## src/rtl/tt_pcpi_pkg.sv

```systemverilog
// Shared definitions for the PCPI host link (inbound receiver and result transmitter).
package tt_pcpi_pkg;

    localparam int NIBBLE_W    = 4;
    localparam int NIBBLES_DEF = 8;

    typedef enum logic [1:0] {
        ST_IDLE    = 2'd0,
        ST_ARM     = 2'd1,
        ST_PRESENT = 2'd2,
        ST_RELEASE = 2'd3
    } link_state_e;

endpackage

```

## src/rtl/ack_synchronizer.sv

```systemverilog
// Multi-flop synchroniser for the asynchronous host_ack pin; resets to 0.
module ack_synchronizer #(
    parameter int SYNC_STAGES = 2
) (
    input  logic clk,
    input  logic rst_n,
    input  logic d,
    output logic q
);

    logic [SYNC_STAGES-1:0] sync_q;

    always_ff @(posedge clk or negedge rst_n) begin
        if (!rst_n) begin
            sync_q <= '0;
        end else begin
            sync_q <= {sync_q[SYNC_STAGES-2:0], d};
        end
    end

    assign q = sync_q[SYNC_STAGES-1];

endmodule

```

## src/rtl/pcpi_result_nibble_tx.sv

```systemverilog
// Captures a PCPI result and sends it to the host as LSB-first nibbles using a
// 4-phase valid/ack handshake: valid rises, ack rises, valid falls, ack falls.
module pcpi_result_nibble_tx
    import tt_pcpi_pkg::*;
#(
    parameter int NIBBLES     = NIBBLES_DEF,
    parameter int SYNC_STAGES = 2,
    parameter int DATA_W      = NIBBLE_W * NIBBLES
) (
    input  logic                clk,
    input  logic                rst_n,
    input  logic                pcpi_ready,
    input  logic                pcpi_wr,
    input  logic [DATA_W-1:0]   pcpi_rd,
    input  logic                host_ack,
    output logic [NIBBLE_W-1:0] tx_nibble,
    output logic                tx_valid,
    output logic                busy,
    output logic                done,
    output logic                overrun
);

    localparam int CNT_W = (NIBBLES > 1) ? $clog2(NIBBLES) : 1;
    localparam logic [CNT_W-1:0] LAST_IDX = CNT_W'(NIBBLES - 1);

    link_state_e          state_q, state_d;
    logic [CNT_W-1:0]     count_q, count_d;
    logic [DATA_W-1:0]    data_q, data_d;
    logic [NIBBLE_W-1:0]  nibble_d;
    logic                 valid_d, done_d, overrun_d, busy_d;
    logic                 ack_s;
    logic                 load;
    logic [CNT_W-1:0]     nib_idx;
    logic [NIBBLE_W-1:0]  sel_nibble;

    ack_synchronizer #(
        .SYNC_STAGES(SYNC_STAGES)
    ) u_ack_sync (
        .clk  (clk),
        .rst_n(rst_n),
        .d    (host_ack),
        .q    (ack_s)
    );

    assign load = pcpi_ready & pcpi_wr;

    // Leaving RELEASE presents the following nibble, so look one index ahead there.
    always_comb begin
        nib_idx = count_q;
        if (state_q == ST_RELEASE) begin
            nib_idx = count_q + 1'b1;
        end
    end

    always_comb begin
        sel_nibble = data_q[NIBBLE_W-1:0];
        for (int i = 0; i < NIBBLES; i++) begin
            if (nib_idx == CNT_W'(i)) begin
                sel_nibble = data_q[i*NIBBLE_W +: NIBBLE_W];
            end
        end
    end

    always_comb begin
        state_d   = state_q;
        count_d   = count_q;
        data_d    = data_q;
        nibble_d  = tx_nibble;
        valid_d   = tx_valid;
        done_d    = 1'b0;
        overrun_d = overrun | (load & (state_q != ST_IDLE));
        unique case (state_q)
            ST_IDLE: begin
                valid_d = 1'b0;
                if (load) begin
                    data_d  = pcpi_rd;
                    count_d = '0;
                    state_d = ST_ARM;
                end
            end
            ST_ARM: begin
                // A host still holding ack from earlier must release it first.
                valid_d = 1'b0;
                if (!ack_s) begin
                    nibble_d = sel_nibble;
                    valid_d  = 1'b1;
                    state_d  = ST_PRESENT;
                end
            end
            ST_PRESENT: begin
                if (ack_s) begin
                    valid_d = 1'b0;
                    state_d = ST_RELEASE;
                end
            end
            ST_RELEASE: begin
                if (!ack_s) begin
                    if (count_q == LAST_IDX) begin
                        count_d = '0;
                        done_d  = 1'b1;
                        state_d = ST_IDLE;
                    end else begin
                        count_d  = count_q + 1'b1;
                        nibble_d = sel_nibble;
                        valid_d  = 1'b1;
                        state_d  = ST_PRESENT;
                    end
                end
            end
            default: state_d = ST_IDLE;
        endcase
        busy_d = (state_d != ST_IDLE);
    end

    always_ff @(posedge clk or negedge rst_n) begin
        if (!rst_n) begin
            state_q   <= ST_IDLE;
            count_q   <= '0;
            data_q    <= '0;
            tx_nibble <= '0;
            tx_valid  <= 1'b0;
            busy      <= 1'b0;
            done      <= 1'b0;
            overrun   <= 1'b0;
        end else begin
            state_q   <= state_d;
            count_q   <= count_d;
            data_q    <= data_d;
            tx_nibble <= nibble_d;
            tx_valid  <= valid_d;
            busy      <= busy_d;
            done      <= done_d;
            overrun   <= overrun_d;
        end
    end

endmodule

```

## config.mk

```make
export PLATFORM = asap7
export DESIGN_NAME = pcpi_result_nibble_tx
export DESIGN_NICKNAME = d
export VERILOG_FILES = /design/src/rtl/tt_pcpi_pkg.sv /design/src/rtl/ack_synchronizer.sv /design/src/rtl/pcpi_result_nibble_tx.sv
export SDC_FILE = /design/constraint.sdc
export NUM_CORES = 1
export LEC_CHECK = 0
export BUFFER_PORTS_ARGS = -buffer_cell BUFx3_ASAP7_75t_R
export CORE_ASPECT_RATIO = 0.6
export CORE_MARGIN = 1.2
export CORE_UTILIZATION = 30
export CORNER = TC
export DETAILED_ROUTE_END_ITERATION = 7
export PLACE_DENSITY = 0.49
export SETUP_SLACK_MARGIN = 50.0
export SLEW_MARGIN = 20
export SYNTH_ARGS = -nofsm -noshare
export SYNTH_HDL_FRONTEND = slang
export SYNTH_HIERARCHICAL = 1
export SYNTH_MINIMUM_KEEP_SIZE = 0
export SYNTH_SLANG_ARGS = --single-unit
```

## constraint.sdc

```tcl
# times in ps, capacitances in fF
create_clock -name clk -period 300 [get_ports clk]
set_input_delay 15 -clock clk [delete_from_list [all_inputs] [get_ports clk]]
set_output_delay 15 -clock clk [all_outputs]
set_load 2 [all_outputs]
```

## asap7_excerpts/config.mk

```make
# Some lines of asap7/config.mk
# The design's config.mk overrides what is set with ?=.
export DONT_USE_CELLS          = *x1p*_ASAP7* *xp*_ASAP7*
export DONT_USE_CELLS          += SDF* ICG*
export PLACE_DENSITY ?= 0.60
export MIN_ROUTING_LAYER       ?= M2
export MIN_CLK_ROUTING_LAYER   ?= M4
export MAX_ROUTING_LAYER       ?= M7
```

## asap7_excerpts/tech.lef

```lef
# Some lines of asap7/lef/asap7_tech_1x_201209.lef
LAYER M1
  TYPE ROUTING ;
  DIRECTION VERTICAL ;
  PITCH 0.036 ;
  WIDTH 0.018 ;
END M1
LAYER M2
  TYPE ROUTING ;
  DIRECTION HORIZONTAL ;
  WIDTH 0.018 ;
  PITCH 0.045 0.036 ;
END M2
LAYER M3
  TYPE ROUTING ;
  DIRECTION VERTICAL ;
  PITCH 0.036 ;
  WIDTH 0.018 ;
END M3
LAYER M4
  TYPE ROUTING ;
  DIRECTION HORIZONTAL ;
  PITCH 0.048 ;
  WIDTH 0.024 ;
END M4
LAYER M5
  TYPE ROUTING ;
  DIRECTION VERTICAL ;
  PITCH 0.048 ;
  WIDTH 0.024 ;
END M5
LAYER M6
  TYPE ROUTING ;
  DIRECTION HORIZONTAL ;
  PITCH 0.064 ;
  WIDTH 0.032 ;
END M6
LAYER M7
  TYPE ROUTING ;
  DIRECTION VERTICAL ;
  PITCH 0.064 ;
  WIDTH 0.032 ;
  TYPE ROUTING ;
  DIRECTION VERTICAL ;
END M7
# Some lines of asap7/lef/asap7sc7p5t_28_R_1x_220121a.lef
SITE asap7sc7p5t
  CLASS CORE ;
  SIZE 0.054 BY 0.270 ;
END asap7sc7p5t
```

## asap7_excerpts/setRC.tcl

```tcl
# Some lines of asap7/setRC.tcl
# Resistance in kohm and capacitance in fF, per um of wire. Final timing uses extracted values instead.
set_layer_rc -layer M2 -resistance 4.62311E-02 -capacitance 1.84542E-01
set_layer_rc -layer M3 -resistance 3.63251E-02 -capacitance 1.53955E-01
set_layer_rc -layer M4 -resistance 2.03083E-02 -capacitance 1.89434E-01
set_layer_rc -layer M5 -resistance 1.93005E-02 -capacitance 1.71593E-01
set_layer_rc -layer M6 -resistance 1.18619E-02 -capacitance 1.76146E-01
set_layer_rc -layer M7 -resistance 1.25311E-02 -capacitance 1.47030E-01
set_wire_rc -signal -resistance 3.23151E-02 -capacitance 1.73323E-01
set_wire_rc -clock -resistance 5.13971E-02 -capacitance 1.44549E-01
```

## asap7_excerpts/cells.lib

```liberty
/* An excerpt, not the whole library; the values are those that the flow read. Cells: for some kinds
   of gate, the type with the most total area after synthesis of run 1. Some cells of the worst
   setup path after synthesis of run 1 are included. Delay tables are given for some arcs of that
   path. The other tables are samples, cut to their first index points. All files have the units and
   conditions of the first. Other cells, attributes and tables are omitted. */
/* asap7/lib/NLDM/asap7sc7p5t_AO_RVT_TT_nldm_211120.lib.gz */
library (asap7sc7p5t_AO_RVT_TT_nldm_211120) {
  delay_model : table_lookup;
  capacitive_load_unit (1,ff);
  leakage_power_unit : "1pW";
  time_unit : "1ps";
  voltage_unit : "1V";
  input_threshold_pct_fall : 50;
  input_threshold_pct_rise : 50;
  nom_temperature : 25;
  nom_voltage : 0.7;
  output_threshold_pct_fall : 50;
  output_threshold_pct_rise : 50;
  slew_lower_threshold_pct_fall : 10;
  slew_lower_threshold_pct_rise : 10;
  slew_upper_threshold_pct_fall : 90;
  slew_upper_threshold_pct_rise : 90;
  operating_conditions (PVT_0P7V_25C) {
    process : 1;
    temperature : 25;
    voltage : 0.7;
  }
  cell (AO21x1_ASAP7_75t_R) {
    area : 0.08748;
    leakage_power () {
      value : 121.333;
    }
    pin (Y) {
      direction : output;
      function : "(A1 * A2) + (B)";
      max_capacitance : 46.08;
    }
    pin (A1) {
      direction : input;
      capacitance : 0.556025;
      rise_capacitance : 0.556025;
      fall_capacitance : 0.547479;
    }
    pin (A2) {
      direction : input;
      capacitance : 0.57002;
      rise_capacitance : 0.57002;
      fall_capacitance : 0.56961;
    }
    pin (B) {
      direction : input;
      capacitance : 0.570737;
      rise_capacitance : 0.56451;
      fall_capacitance : 0.570737;
    }
  }
}
/* asap7/lib/NLDM/asap7sc7p5t_INVBUF_RVT_TT_nldm_220122.lib.gz */
library (asap7sc7p5t_INVBUF_RVT_TT_nldm_211120) {
  lu_table_template (delay_template_7x7_x1) {
    variable_1 : input_net_transition;
    variable_2 : total_output_net_capacitance;
  }
  cell (BUFx6f_ASAP7_75t_R) {
    area : 0.1458;
    pin (Y) {
      direction : output;
      function : "A";
      max_capacitance : 184.32;
      timing () {
        related_pin : "A";
        timing_sense : positive_unate;
        timing_type : combinational;
        cell_fall (delay_template_7x7_x1) {
          index_1 ("5, 10, 20, 40, 80, 160, 320");
          index_2 ("2.88, 5.76, 11.52, 23.04, 46.08, 92.16, 184.32");
          values ( \
            "15.8558, 18.1043, 21.8641, 28.5753, 41.4033, 66.7055, 117.228", \
            "17.6858, 19.9362, 23.7036, 30.4251, 43.2495, 68.5685, 119.083", \
            "21.2604, 23.4789, 27.2467, 33.9522, 46.7578, 72.028, 122.543", \
            "27.2737, 29.6023, 33.501, 40.2615, 53.0502, 78.4474, 128.971", \
            "35.5785, 38.1133, 42.1747, 49.1103, 61.9839, 87.2891, 137.748", \
            "46.8189, 49.6562, 54.0969, 61.3466, 74.2953, 99.6163, 150.213", \
            "62.2754, 65.5446, 70.569, 78.3292, 91.6669, 116.761, 167" \
          );
        }
      }
    }
    pin (A) {
      direction : input;
      capacitance : 1.20287;
      rise_capacitance : 1.20169;
      fall_capacitance : 1.20287;
    }
  }
}
/* asap7/lib/NLDM/asap7sc7p5t_SEQ_RVT_TT_nldm_220123.lib */
library (asap7sc7p5t_SEQ_RVT_TT_nldm_220123) {
  power_lut_template (passive_power_template_7x1) {
    variable_1 : input_transition_time;
  }
  cell (DFFASRHQNx1_ASAP7_75t_R) {
    area : 0.37908;
    leakage_power () {
      value : 288.555;
    }
    pin (QN) {
      direction : output;
      function : "IQN";
      max_capacitance : 46.08;
    }
    pin (CLK) {
      direction : input;
      capacitance : 0.462899;
      rise_capacitance : 0.462899;
      fall_capacitance : 0.461096;
      internal_power () {
        when : "(!D * !RESETN * !SETN * !QN)";
        rise_power (passive_power_template_7x1) {
          index_1 ("5, 10");
          values ( \
            "0.267014, 0.264108" \
          );
        }
      }
    }
    pin (D) {
      direction : input;
      capacitance : 0.561679;
      rise_capacitance : 0.561679;
      fall_capacitance : 0.558755;
    }
    pin (RESETN) {
      direction : input;
      capacitance : 0.73979;
      rise_capacitance : 0.73979;
      fall_capacitance : 0.737324;
    }
    pin (SETN) {
      direction : input;
      capacitance : 1.07945;
      rise_capacitance : 1.07724;
      fall_capacitance : 1.07945;
    }
    ff (IQN,IQNN) {
      clear : "!SETN";
      clocked_on : "CLK";
      next_state : "!D";
      preset : "!RESETN";
    }
  }
}
/* asap7/lib/NLDM/asap7sc7p5t_SIMPLE_RVT_TT_nldm_211120.lib.gz */
library (asap7sc7p5t_SIMPLE_RVT_TT_nldm_211120) {
  lu_table_template (delay_template_7x7_x1) {
    variable_1 : input_net_transition;
    variable_2 : total_output_net_capacitance;
  }
  cell (NAND3x2_ASAP7_75t_R) {
    area : 0.2916;
    pin (Y) {
      direction : output;
      function : "(!A) + (!B) + (!C)";
      max_capacitance : 92.16;
      timing () {
        related_pin : "C";
        timing_sense : negative_unate;
        timing_type : combinational;
        cell_rise (delay_template_7x7_x1) {
          index_1 ("5, 10, 20, 40, 80, 160, 320");
          index_2 ("1.44, 2.88, 5.76, 11.52, 23.04, 46.08, 92.16");
          values ( \
            "14.5076, 17.5812, 23.5632, 35.2645, 58.4148, 104.483, 196.459", \
            "16.2446, 19.3712, 25.4416, 37.1671, 60.2632, 106.31, 198.269", \
            "19.8865, 22.8768, 28.9642, 40.6986, 63.8066, 109.8, 201.717", \
            "26.763, 30.3928, 36.5125, 48.3052, 71.2687, 117.088, 208.918", \
            "37.1253, 41.7098, 49.9262, 63.3462, 86.698, 132.53, 224.013", \
            "51.8465, 57.9466, 69.4305, 87.5269, 116.533, 163.025, 253.847", \
            "74.2988, 82.8492, 97.5726, 121.393, 161.197, 221.736, 315.559" \
          );
        }
      }
    }
    pin (A) {
      direction : input;
      capacitance : 2.64384;
      rise_capacitance : 2.63564;
      fall_capacitance : 2.64384;
    }
    pin (B) {
      direction : input;
      capacitance : 2.58437;
      rise_capacitance : 2.58437;
      fall_capacitance : 2.48256;
    }
    pin (C) {
      direction : input;
      capacitance : 2.38467;
      rise_capacitance : 2.38467;
      fall_capacitance : 2.26772;
    }
  }
  cell (NOR2x1_ASAP7_75t_R) {
    area : 0.08748;
    leakage_power () {
      value : 82.0628;
    }
    pin (Y) {
      direction : output;
      function : "(!A * !B)";
      max_capacitance : 46.08;
    }
    pin (A) {
      direction : input;
      capacitance : 1.00136;
      rise_capacitance : 0.963743;
      fall_capacitance : 1.00136;
    }
    pin (B) {
      direction : input;
      capacitance : 1.01718;
      rise_capacitance : 1.01718;
      fall_capacitance : 1.01471;
    }
  }
}
```

-- Cells and area after synthesis of run 1, for the excerpt's cell types
- instances and area (cell type ; count ; area of all instances (µm²)):
    DFFASRHQNx1 ; 47 ; 17.817
    AO21x1 ; 49 ; 4.287
    NOR2x1 ; 22 ; 1.925
    BUFx6f ; 3 ; 0.437
    NAND3x2 ; 1 ; 0.292
    other types (23) ; 162 ; 14.667
    total ; 284 ; 39.424

-- Slew, load and delay along the worst setup path after synthesis of run 1
Ideal clock, no wire load.
- path kind: register to register
- launch clock arrival: 0.0 ps
- arc by arc (cell type ; timing arc ; edges ; slew at the input (ps) ; fanout ; output load (fF) ; arc delay (ps) ; arrival at the output (ps)):
    DFFASRHQNx1 ; CLK->QN ; rise->fall ; 0.0 ; 1 ; 1.20 ; 54.5 ; 54.5
    BUFx6f ; A->Y ; fall->fall ; 25.6 ; 9 ; 6.44 ; 25.6 ; 80.1
    OR3x1 ; C->Y ; fall->fall ; 12.4 ; 1 ; 1.20 ; 32.0 ; 112.1
    BUFx6f ; A->Y ; fall->fall ; 15.7 ; 8 ; 8.59 ; 23.8 ; 135.9
    AND2x4 ; A->Y ; fall->fall ; 14.5 ; 7 ; 5.22 ; 25.2 ; 161.2
    NAND3x2 ; C->Y ; fall->rise ; 13.8 ; 8 ; 4.64 ; 24.4 ; 185.6
    OA21x2 ; A2->Y ; rise->rise ; 33.9 ; 2 ; 0.95 ; 27.6 ; 213.1
    AND3x1 ; B->Y ; rise->rise ; 10.6 ; 1 ; 0.57 ; 23.5 ; 236.6
    AO21x2 ; A2->Y ; rise->rise ; 12.0 ; 1 ; 0.56 ; 20.2 ; 256.8
- arrival: 256.8 ps
- data required time: 281.3 ps
- setup slack: 24.4 ps

==> flow_summary.json, run 1 <==
{
  "dp_hpwl_um": 684,
  "cp-startpoint": "state_q[1]",
  "grt-ovfl-total": 0,
  "root_buffer": "BUFx4",
  "synth_xor_xnor_area_share_pct": 0,
  "grt_max_degree": 48,
  "cts_sinks": 47,
  "fillerInstances": 695,
  "synth_comb_area_leader": "compound AO/OA/AOI/OAI gates",
  "pin_count": 45,
  "routed_wl_um": 1010,
  "htreeDepth": 2,
  "synth_top_area_share_pct": 45.2,
  "post_route_cells_drive_above_1_share_pct": 46.0,
  "arrival_ps": 339,
  "p_leak_nw": 45.2,
  "avgSynthCellArea_um2": 0.139,
  "setup_viol": 0,
  "critPathRequiredTime_ps": 360,
  "run_status": "complete, no violations",
  "final_core_util_pct": 44.6,
  "synth-warning-count": 33,
  "clk_transition_reported_paths_ps": 29,
  "tns_ps": 0,
  "power.density_mw_per_mm2": 19700,
  "crit_fanout": 7,
  "drc": 0,
  "synth-simple-area-share_pct": 16.5,
  "crit_type": "reg -> reg",
  "clk-insertion-delay-late_ps": 60,
  "synth_most_common_cell": "AO21x1",
  "endpoint": "tx_nibble[3]",
  "holdCritPathClass": "in -> reg",
  "tightestPinTransition_ps": 212,
  "die_y_um": 11.3,
  "slew_headroom_pct": 33.8,
  "switchingPower_mw": 0.431,
  "synthTopCellsByCount": "AO21x1, DFFASRHQNx1, INVx1",
  "finalCriticalPeriod_ps": 279,
  "grt_pass1_vias": 3068,
  "synthArstFlopShare_pct": 100,
  "drv_slew": 0,
  "gp_congestion": 0.571,
  "stdcell_count": 527,
  "cts_made_buffers": 5,
  "vias": 3381,
  "dieArea_um2": 194,
  "die_x_um": 17.2,
  "netlist_area_um2": 39.4,
  "reg2reg_from": "state_q[1]",
  "cp-start-kind": "register",
  "synth.top_cells.by_area": "DFFASRHQNx1, AO21x1, NOR2x1",
  "synth_top_cell_by_area": "DFFASRHQNx1",
  "swShare_pct": 38.5,
  "reg2reg_depth": 7,
  "r2r-end": "tx_nibble[3]",
  "initial_core_util_pct": 31.0,
  "rsz0062_at_grt": "true",
  "p_int_mw": 0.690,
  "drtIter0Drc": 86,
  "power_frac_comb_pct": 56.5,
  "portBuffers": 44,
  "clock.fmax_ghz": 3.58,
  "synth_cells": 284,
  "fin_crit_sh_pct": 93.1,
  "area_growth_syn_to_layout_pct": 44.0,
  "core.rowCount": 32,
  "irDropWorstVdd_mv": 4.33,
  "seqPwrFrac_pct": 32.8,
  "hold_viol_final": 0,
  "cap_violations": 0,
  "coreArea_um2": 127,
  "synth_flop_cell": "DFFASRHQNx1",
  "clkPwrFrac_pct": 10.6,
  "vias_per_cell": 6.42,
  "dp.cells": 436,
  "nets": 499,
  "pre_cts_ws_ps": 21.0,
  "diodes": 0,
  "crit_path_end_kind": "register",
  "grt_pass1_wl_um": 1540,
  "reg2reg_setup_slack_ps": 21,
  "timing.final.ws_setup_ps": 20.7,
  "yosysSeqAreaShare_pct": 45.2,
  "dr.pass1.iters": 4,
  "power.total_mw": 1.12,
  "track_usage_pct": 6.30,
  "fin_skew_ps": 4.83,
  "ys_ff_latch": 47,
  "synth-compound-area-share_pct": 29.8,
  "ant_nets": 0,
  "cts_tree": "built",
  "synth_fa_ha_area_share_pct": 0.333,
  "post_drt_wl_per_cell_um": 1.91,
  "ys_types": 28,
  "cts_buffer_depth": 2
}
[flip-flops by register name, indices dropped and copies added (netlist names)]
register	flops
tx_valid	1
count_q	3
tx_nibble	4
data_q	32
state_q	2
done	1
u_ack_sync/sync_q	2
overrun	1
busy	1
[through the flow]
stage | hold slack [ps] | instance area [um^2]
final | 1.04 | 56.8
after global routing | 0.540 | 56.8
after CTS | 0.308 | 55.2
after detailed placement | 19.1 | 47.3
after global placement | 19.2 | 47.3
after floorplan | -6.16 | 41.4
[worst max-delay path, stage by stage (launching register included)]
cell	delay (ps)
DFFASRHQNx1	81
BUFx3	31
OA21x2	34
AND3x1	27
AO21x1	24
AO32x1	34
AO21x1	24
AO21x2	23
[worst min path at each step]
stage                      from                    to  cells after the start
CTS                 pcpi_rd[24]            data_q[24]                      4
finish              pcpi_rd[24]            data_q[24]                      4
detailed placement     host_ack  u_ack_sync/sync_q[0]                      1
floorplan                 rst_n                  busy                      0
global route        pcpi_rd[13]            data_q[13]                      4
global placement       host_ack  u_ack_sync/sync_q[0]                      1
[metal layers]
metal / GRT usage (%) / vias to the layer above / routed length, um / part of all wire (%)
M4: 1.93 / 29 / 88 / 8.7
M7: 0 / - / 0 / 0
M6: 0 / 0 / 0 / 0
M2: 16.7 / 1848 / 473 / 47
M5: 1.20 / 0 / 20 / 2.0
M1: - / 1299 / - / -
M3: 10.9 / 205 / 425 / 42
[cell type report]
cell class                 count  area [um^2]  area share, %
multi-input combinational    185         19.5           34.4
inverter                      31         1.41           2.49
tap                           64         1.87           3.29
timing repair buffer         145         13.2           23.2
tie                           47         2.06           3.62
sequential                    47         17.8           31.4
clock buffer                   7        0.860           1.52
clock inverter                 1       0.0875          0.154
[what timing repair did]
action                                  CTS  global route
pin swaps                                 7            18
gates cloned                              2             3
hold buffers                             65             0
setup buffers                            12             1
hold endpoints to repair                 80             0
gates resized for setup                  24            21
endpoints found under the setup margin   41            41
[cells by family (layout without fill, tap and decap cells)]
kind of cell | Yosys count | count (layout)
flip-flops | 47 | 47
AO/OA/AOI/OAI | 112 | 112
other | 2 | 47
AND/OR/NAND/NOR | 71 | 72
adder cells (fa/ha/maj) | 1 | 1
buffers and inverters | 51 | 184
[power by group through the flow]
stage               sequential (mW)  combinational, mW  clock (mW)
finish                        0.368              0.634       0.119
global route                  0.376              0.665       0.127
CTS                           0.362              0.606       0.121
detailed placement            0.369              0.541           0
global placement              0.369              0.542           0
floorplan                     0.350              0.455           0
[placed cells by master, fill, tap and decap left out]
master / Yosys / final
BUFx2: 15 / 65
BUFx3: 2 / 63
AO21x1: 49 / 47
DFFASRHQNx1: 47 / 47
TIEHIx1: 2 / 47
INVx1: 29 / 29
AND3x1: 18 / 18
OA21x2: 13 / 13
OA211x2: 13 / 13
NOR2x1: 22 / 12
OAI21x1: 12 / 12
BUFx6f: 3 / 12
NOR2x2: 0 / 10
OR3x1: 8 / 8
AO32x1: 8 / 8
NAND2x1: 8 / 6
AO21x2: 4 / 6
OAI22x1: 5 / 5
BUFx4: 0 / 5
AND2x2: 6 / 4
AO221x1: 4 / 4
BUFx12f: 0 / 4
AND2x4: 1 / 3
OR2x2: 4 / 3
AOI22x1: 3 / 3
NAND2x2: 0 / 2
AND4x1: 2 / 2
BUFx8: 0 / 2
INVx3: 2 / 2
AND2x6: 0 / 1
OR4x1: 1 / 1
OR2x6: 0 / 1
NAND3x2: 1 / 1
MAJx2: 1 / 1
AO22x1: 1 / 1
INVx4: 0 / 1
BUFx4f: 0 / 1
No activity file was read; power rests on OpenSTA's default activity.
==> run 2: changes to the inputs <==
CAP_MARGIN = 20   (was unset)
CORE_MARGIN = unset   (was 1.2)
==> run 2 against run 1 <==
Via count fell by 3.0%. Utilization fell by 2.3 points. Routed wire length fell by 7.9%. Die area fell by 5.8%. Critical path depth did not move. Sequential power fell by 1%. Sequential share of layout area rose by 1.7 points. Sequential cell count did not move. Non-clock buffer count fell by 11. Hold slack improved by 1.1 ps.
==> flow_summary.json, run 2 (synthesized netlist as in run 1, its figures left out) <==
{
  "tns_ps": 0,
  "grt-ovfl-total": 0,
  "pin_count": 45,
  "r2r-end": "tx_nibble[0]",
  "m3_length_um": 375,
  "routed_wl_um": 927,
  "track_usage_pct": 6.30,
  "cts_tree": "built",
  "setup_viol": 0,
  "layout_commonest_cell": "BUFx3",
  "drtIter0Drc": 58,
  "path_delay_family": "compound AO/OA/AOI/OAI gates",
  "irDropWorstVdd_mv": 3.96,
  "final_area_um2": 53.9,
  "portBuffers": 44,
  "final_core_util_pct": 42.3,
  "area_growth_syn_to_layout_pct": 36.6,
  "fin_skew_ps": 3.70,
  "largest_reg_flops": 32,
  "power.density_mw_per_mm2": 19700,
  "cts_sinks": 47,
  "post_drt_wl_per_cell_um": 1.80,
  "ant_nets": 0,
  "reg.largest.list": "data_q: 32 flops, tx_nibble: 4 flops, count_q: 3 flops",
  "min_path_cells": 4,
  "cap_violations": 0,
  "timing.final.ws_setup_ps": 20.5,
  "post_route_cells_drive_above_1_share_pct": 42.4,
  "root_buffer": "BUFx4",
  "core.rowCount": 32,
  "reg2reg_setup_slack_ps": 20,
  "gp_congestion": 0.570,
  "vias_per_cell": 6.37,
  "final_cell_mix": "BUFx3, BUFx2, AO21x1",
  "pre_cts_ws_ps": 20.3,
  "grt_max_degree": 48,
  "initial_core_util_pct": 31.0,
  "drc": 0,
  "whs_ps": 2.19,
  "wl_m4_um": 94,
  "max_stage_delay_ps": 80,
  "cts_made_buffers": 5,
  "path_buf_inv": 1,
  "vias": 3280,
  "clock.fmax_ghz": 3.58,
  "slew_headroom_pct": 24.1,
  "top_layer_used": "M5",
  "holdCritPathClass": "in -> reg",
  "cts_buffer_depth": 2,
  "crit_chain": "NOR2x1, BUFx6f, OA21x2, OA211x2, OAI22x1, AO221x1, AO21x2",
  "cp-start-kind": "register",
  "dr.pass1.iters": 3,
  "htreeDepth": 2,
  "nets": 487,
  "wl_m2_um": 434,
  "run_status": "complete, no violations",
  "worstHoldStart": "pcpi_rd[3]",
  "dp_hpwl_um": 677,
  "crit_type": "reg -> reg",
  "crit_path_end_kind": "register",
  "diodes": 0,
  "crit_fanout": 21,
  "drv_slew": 0,
  "hold_viol_final": 0,
  "reg2reg_from": "state_q[1]",
  "worstHoldEndpoint": "data_q[3]",
  "clk_transition_reported_paths_ps": 26,
  "finalCriticalPeriod_ps": 280,
  "p_leak_nw": 39.9,
  "coreArea_um2": 127,
  "clk-insertion-delay-late_ps": 58,
  "tightestPinTransition_ps": 243,
  "dieArea_um2": 183,
  "critPathRequiredTime_ps": 342,
  "grt_pass1_wl_um": 1480,
  "grt_pass1_vias": 2961,
  "fin_crit_sh_pct": 93.2,
  "reg2reg_depth": 7,
  "die_x_um": 16.8,
  "rsz0062_at_grt": "true",
  "placed_cell_area_um2": 47.2,
  "die_y_um": 10.9,
  "top_register": "data_q",
  "arrival_ps": 322,
  "cp_slowest_cell": "DFFASRHQNx1"
}
## run 2: changes by cell type in the layout (fill, tap and decap cells not counted), sizes merged
| cell | before | now |
|---|---|---|
| AND2 | 8 | 7 |
| BUF | 152 | 142 |
| INV | 32 | 31 |
## run 2: layout make-up
class / instances / area, um^2
clock buffer: 8 / 0.933
fill: 687 / 73.5
inverter: 31 / 1.44
multi-input combinational: 184 / 18.6
sequential: 47 / 17.8
tap: 64 / 1.87
tie: 47 / 2.06
timing repair buffer: 134 / 11.1
## run 2: how the worst max path moves through the flow
| stage | slack [ps] | endpoint | cells after the start | startpoint |
|---|---|---|---|---|
| global placement | 20 | busy | 6 | state_q[1] |
| CTS | 25 | tx_nibble[1] | 6 | state_q[1] |
| floorplan | 28 | tx_nibble[3] | 8 | state_q[0] |
| global route | 14 | tx_nibble[0] | 7 | state_q[1] |
| finish | 20 | tx_nibble[0] | 7 | state_q[1] |
| detailed placement | 20 | tx_nibble[3] | 7 | count_q[0] |
## run 2: per-stage QoR
| stage | power (mW) | cells |
|---|---|---|
| 4_1_cts | 1.06 | 515 |
| 3_3_place_gp | 0.906 | 436 |
| 3_5_place_dp | 0.904 | 436 |
| 2_1_floorplan | 0.805 | 329 |
| 6_report | 1.06 | 515 |
| 5_1_grt | 1.10 | 515 |
## run 2: what timing repair did
item / CTS / global route
hold endpoints to repair: 80 / 0
resized for setup: 11 / 2
setup buffers: 8 / 0
endpoints found under the setup margin: 41 / 21
pin swaps: 1 / 1
cloned: 1 / 0
hold buffers: 62 / 0
## run 2: per-layer routing
layer	vias up	GRT usage [%]
M1	1274	-
M2	1808	17.5
M3	172	9.84
M4	26	2.38
M5	0	1.48
M6	0	0
M7	-	0
## run 2: worst reg2reg max path, stage by stage, from the launching register on
cell	delay (ps)
DFFASRHQNx1	80
NOR2x1	22
BUFx6f	28
OA21x2	35
OA211x2	33
OAI22x1	13
AO221x1	32
AO21x2	22
## run 2: power by group
group	switching (mW)	leakage (nW)	internal (mW)
clock network	0.0593	1.14	0.0558
registers	0.0707	8.10	0.293
logic	0.276	30.6	0.304
total	0.406	39.9	0.653
==> run 3: changes to the inputs <==
CTS_BUF_LIST = BUFx8_ASAP7_75t_R   (was unset)
clock period = 290 ps   (was 300 ps; I/O delays follow)
==> run 3 against run 2 <==
The run now ends with hold timing unresolved. Die area stayed put. Hold slack worse by 5.5 ps. Combinational power increased by 12%. Register-to-register slack got worse by 9 ps. Critical endpoint unchanged. Largest cell class unchanged.
==> flow_summary.json, run 3 (synthesized netlist as in run 1, its figures left out) <==
{
  "drtIter0Drc": 81,
  "crit_fanout": 21,
  "reg2reg_depth": 7,
  "pin_count": 45,
  "holdCritPathClass": "in -> async",
  "clock.fmax_ghz": 3.59,
  "power.density_mw_per_mm2": 20800,
  "vias": 3372,
  "run_status": "finished, violations left",
  "grt_pass1_wl_um": 1510,
  "drc": 0,
  "initial_core_util_pct": 31.0,
  "dieArea_um2": 183,
  "clk-insertion-delay-late_ps": 50,
  "cts_made_buffers": 5,
  "grt_max_degree": 48,
  "gp_congestion": 0.578,
  "top_register": "data_q",
  "htreeDepth": 2,
  "critPathRequiredTime_ps": 323,
  "reg2reg_setup_slack_ps": 12,
  "setup_viol": 0,
  "multi_input_area_um2": 18.8,
  "ant_nets": 0,
  "fin_crit_sh_pct": 95.9,
  "layout_commonest_cell": "BUFx3",
  "root_buffer": "BUFx8",
  "post_drt_wl_per_cell_um": 1.93,
  "reg2reg_from": "state_q[0]",
  "largest_reg_flops": 32,
  "area_growth_syn_to_layout_pct": 40.9,
  "die_y_um": 10.9,
  "dp_hpwl_um": 680,
  "hold_viol_final": 2,
  "cp-start-kind": "register",
  "dr.pass1.iters": 4,
  "post_route_cells_drive_above_1_share_pct": 42.6,
  "nets": 491,
  "drv_slew": 0,
  "tns_ps": 0,
  "p_leak_nw": 44.3,
  "irDropWorstVdd_mv": 4.57,
  "pre_cts_ws_ps": 12.8,
  "cts_tree": "built",
  "crit_type": "reg -> reg",
  "routed_wl_um": 1000,
  "portBuffers": 44,
  "coreArea_um2": 127,
  "grt_pass1_vias": 2891,
  "die_x_um": 16.8,
  "whs_ps": -3.29,
  "seqCellArea_um2": 17.8,
  "timing.final.ws_setup_ps": 11.8,
  "cap_violations": 0,
  "crit_path_end_kind": "register",
  "rsz0062_at_grt": "true",
  "cts_buffer_depth": 2,
  "arrival_ps": 312,
  "slew_headroom_pct": 50.7,
  "reg.largest.list": "data_q: 32 flops, tx_nibble: 4 flops, count_q: 3 flops",
  "clk_transition_reported_paths_ps": 17,
  "cts_sinks": 47,
  "final_cell_mix": "BUFx3, BUFx2, AO21x1",
  "violations": "hold timing",
  "tightestPinTransition_ps": 158,
  "r2r-end": "tx_nibble[0]",
  "track_usage_pct": 6.46,
  "finalCriticalPeriod_ps": 278,
  "diodes": 0,
  "grt-ovfl-total": 0,
  "fin_skew_ps": 3.10,
  "core.rowCount": 32,
  "power.total_mw": 1.15,
  "fillerInstances": 680,
  "vias_per_cell": 6.50
}
## run 3: cell count changes in the layout (fill, tap and decap cells not counted), moves of 3 or more
cell     delta
BUFx8       +3
BUFx12f     +3
BUFx2      -12
BUFx6f      +9
BUFx4       -4
BUFx3       +3
## run 3: area by class of cell
type	count	share of cell area, %
Clock inverter	3	0.262
Multi-Input combinational cell	185	33.9
Inverter	31	2.60
Tap cell	64	3.36
Clock buffer	5	1.57
Tie cell	47	3.70
Sequential cell	47	32.1
Timing Repair Buffer	137	22.5
## run 3: report_power, final
group	internal, mW	switching, mW
registers	0.304	0.0721
logic	0.350	0.304
clock network	0.0611	0.0639
total	0.715	0.440
## run 3: worst max path at each step
stage	to	cells after the start	slack, ps	from
2_1_floorplan	tx_nibble[3]	8	18	state_q[0]
3_3_place_gp	tx_nibble[3]	7	14	state_q[0]
3_5_place_dp	tx_nibble[3]	7	13	state_q[0]
4_1_cts	tx_nibble[1]	7	19	state_q[0]
5_1_grt	tx_nibble[0]	7	6	state_q[0]
6_report	tx_nibble[0]	7	12	state_q[0]
## run 3: timing repair
action                     4_1_cts  5_1_grt
hold buffers                    44        7
pin swaps                        4       15
setup endpoints to repair       41       35
hold endpoints to repair        79        7
resized for setup               20       16
cloned                           2        4
setup buffers                   11        7
## run 3: routing by layer
| layer | share of wire [%] | wire length [um] | GRT usage, % |
|---|---|---|---|
| M2 | 48 | 480 | 18.4 |
| M3 | 40 | 405 | 10.0 |
| M4 | 9.3 | 93 | 2.19 |
| M5 | 2.3 | 23 | 1.39 |
| M6 | 0 | 0 | 0 |
| M7 | 0 | 0 | 0 |
## run 3: through the flow
stage | std cells | utilization, % | area (um^2)
6_report | 519 | 43.6 | 55.5
5_1_grt | 519 | 43.6 | 55.5
4_1_cts | 501 | 42.0 | 53.6
3_5_place_dp | 436 | 37.1 | 47.2
3_3_place_gp | 436 | 37.1 | 47.2
2_1_floorplan | 329 | - | 41.4
## run 3: critical path: stages (launching register included)
cell	delay, ps
DFFASRHQNx1	77
NOR2x1	21
BUFx6f	28
OA21x2	30
OA211x2	32
OAI22x1	13
AO221x1	32
AO21x2	22
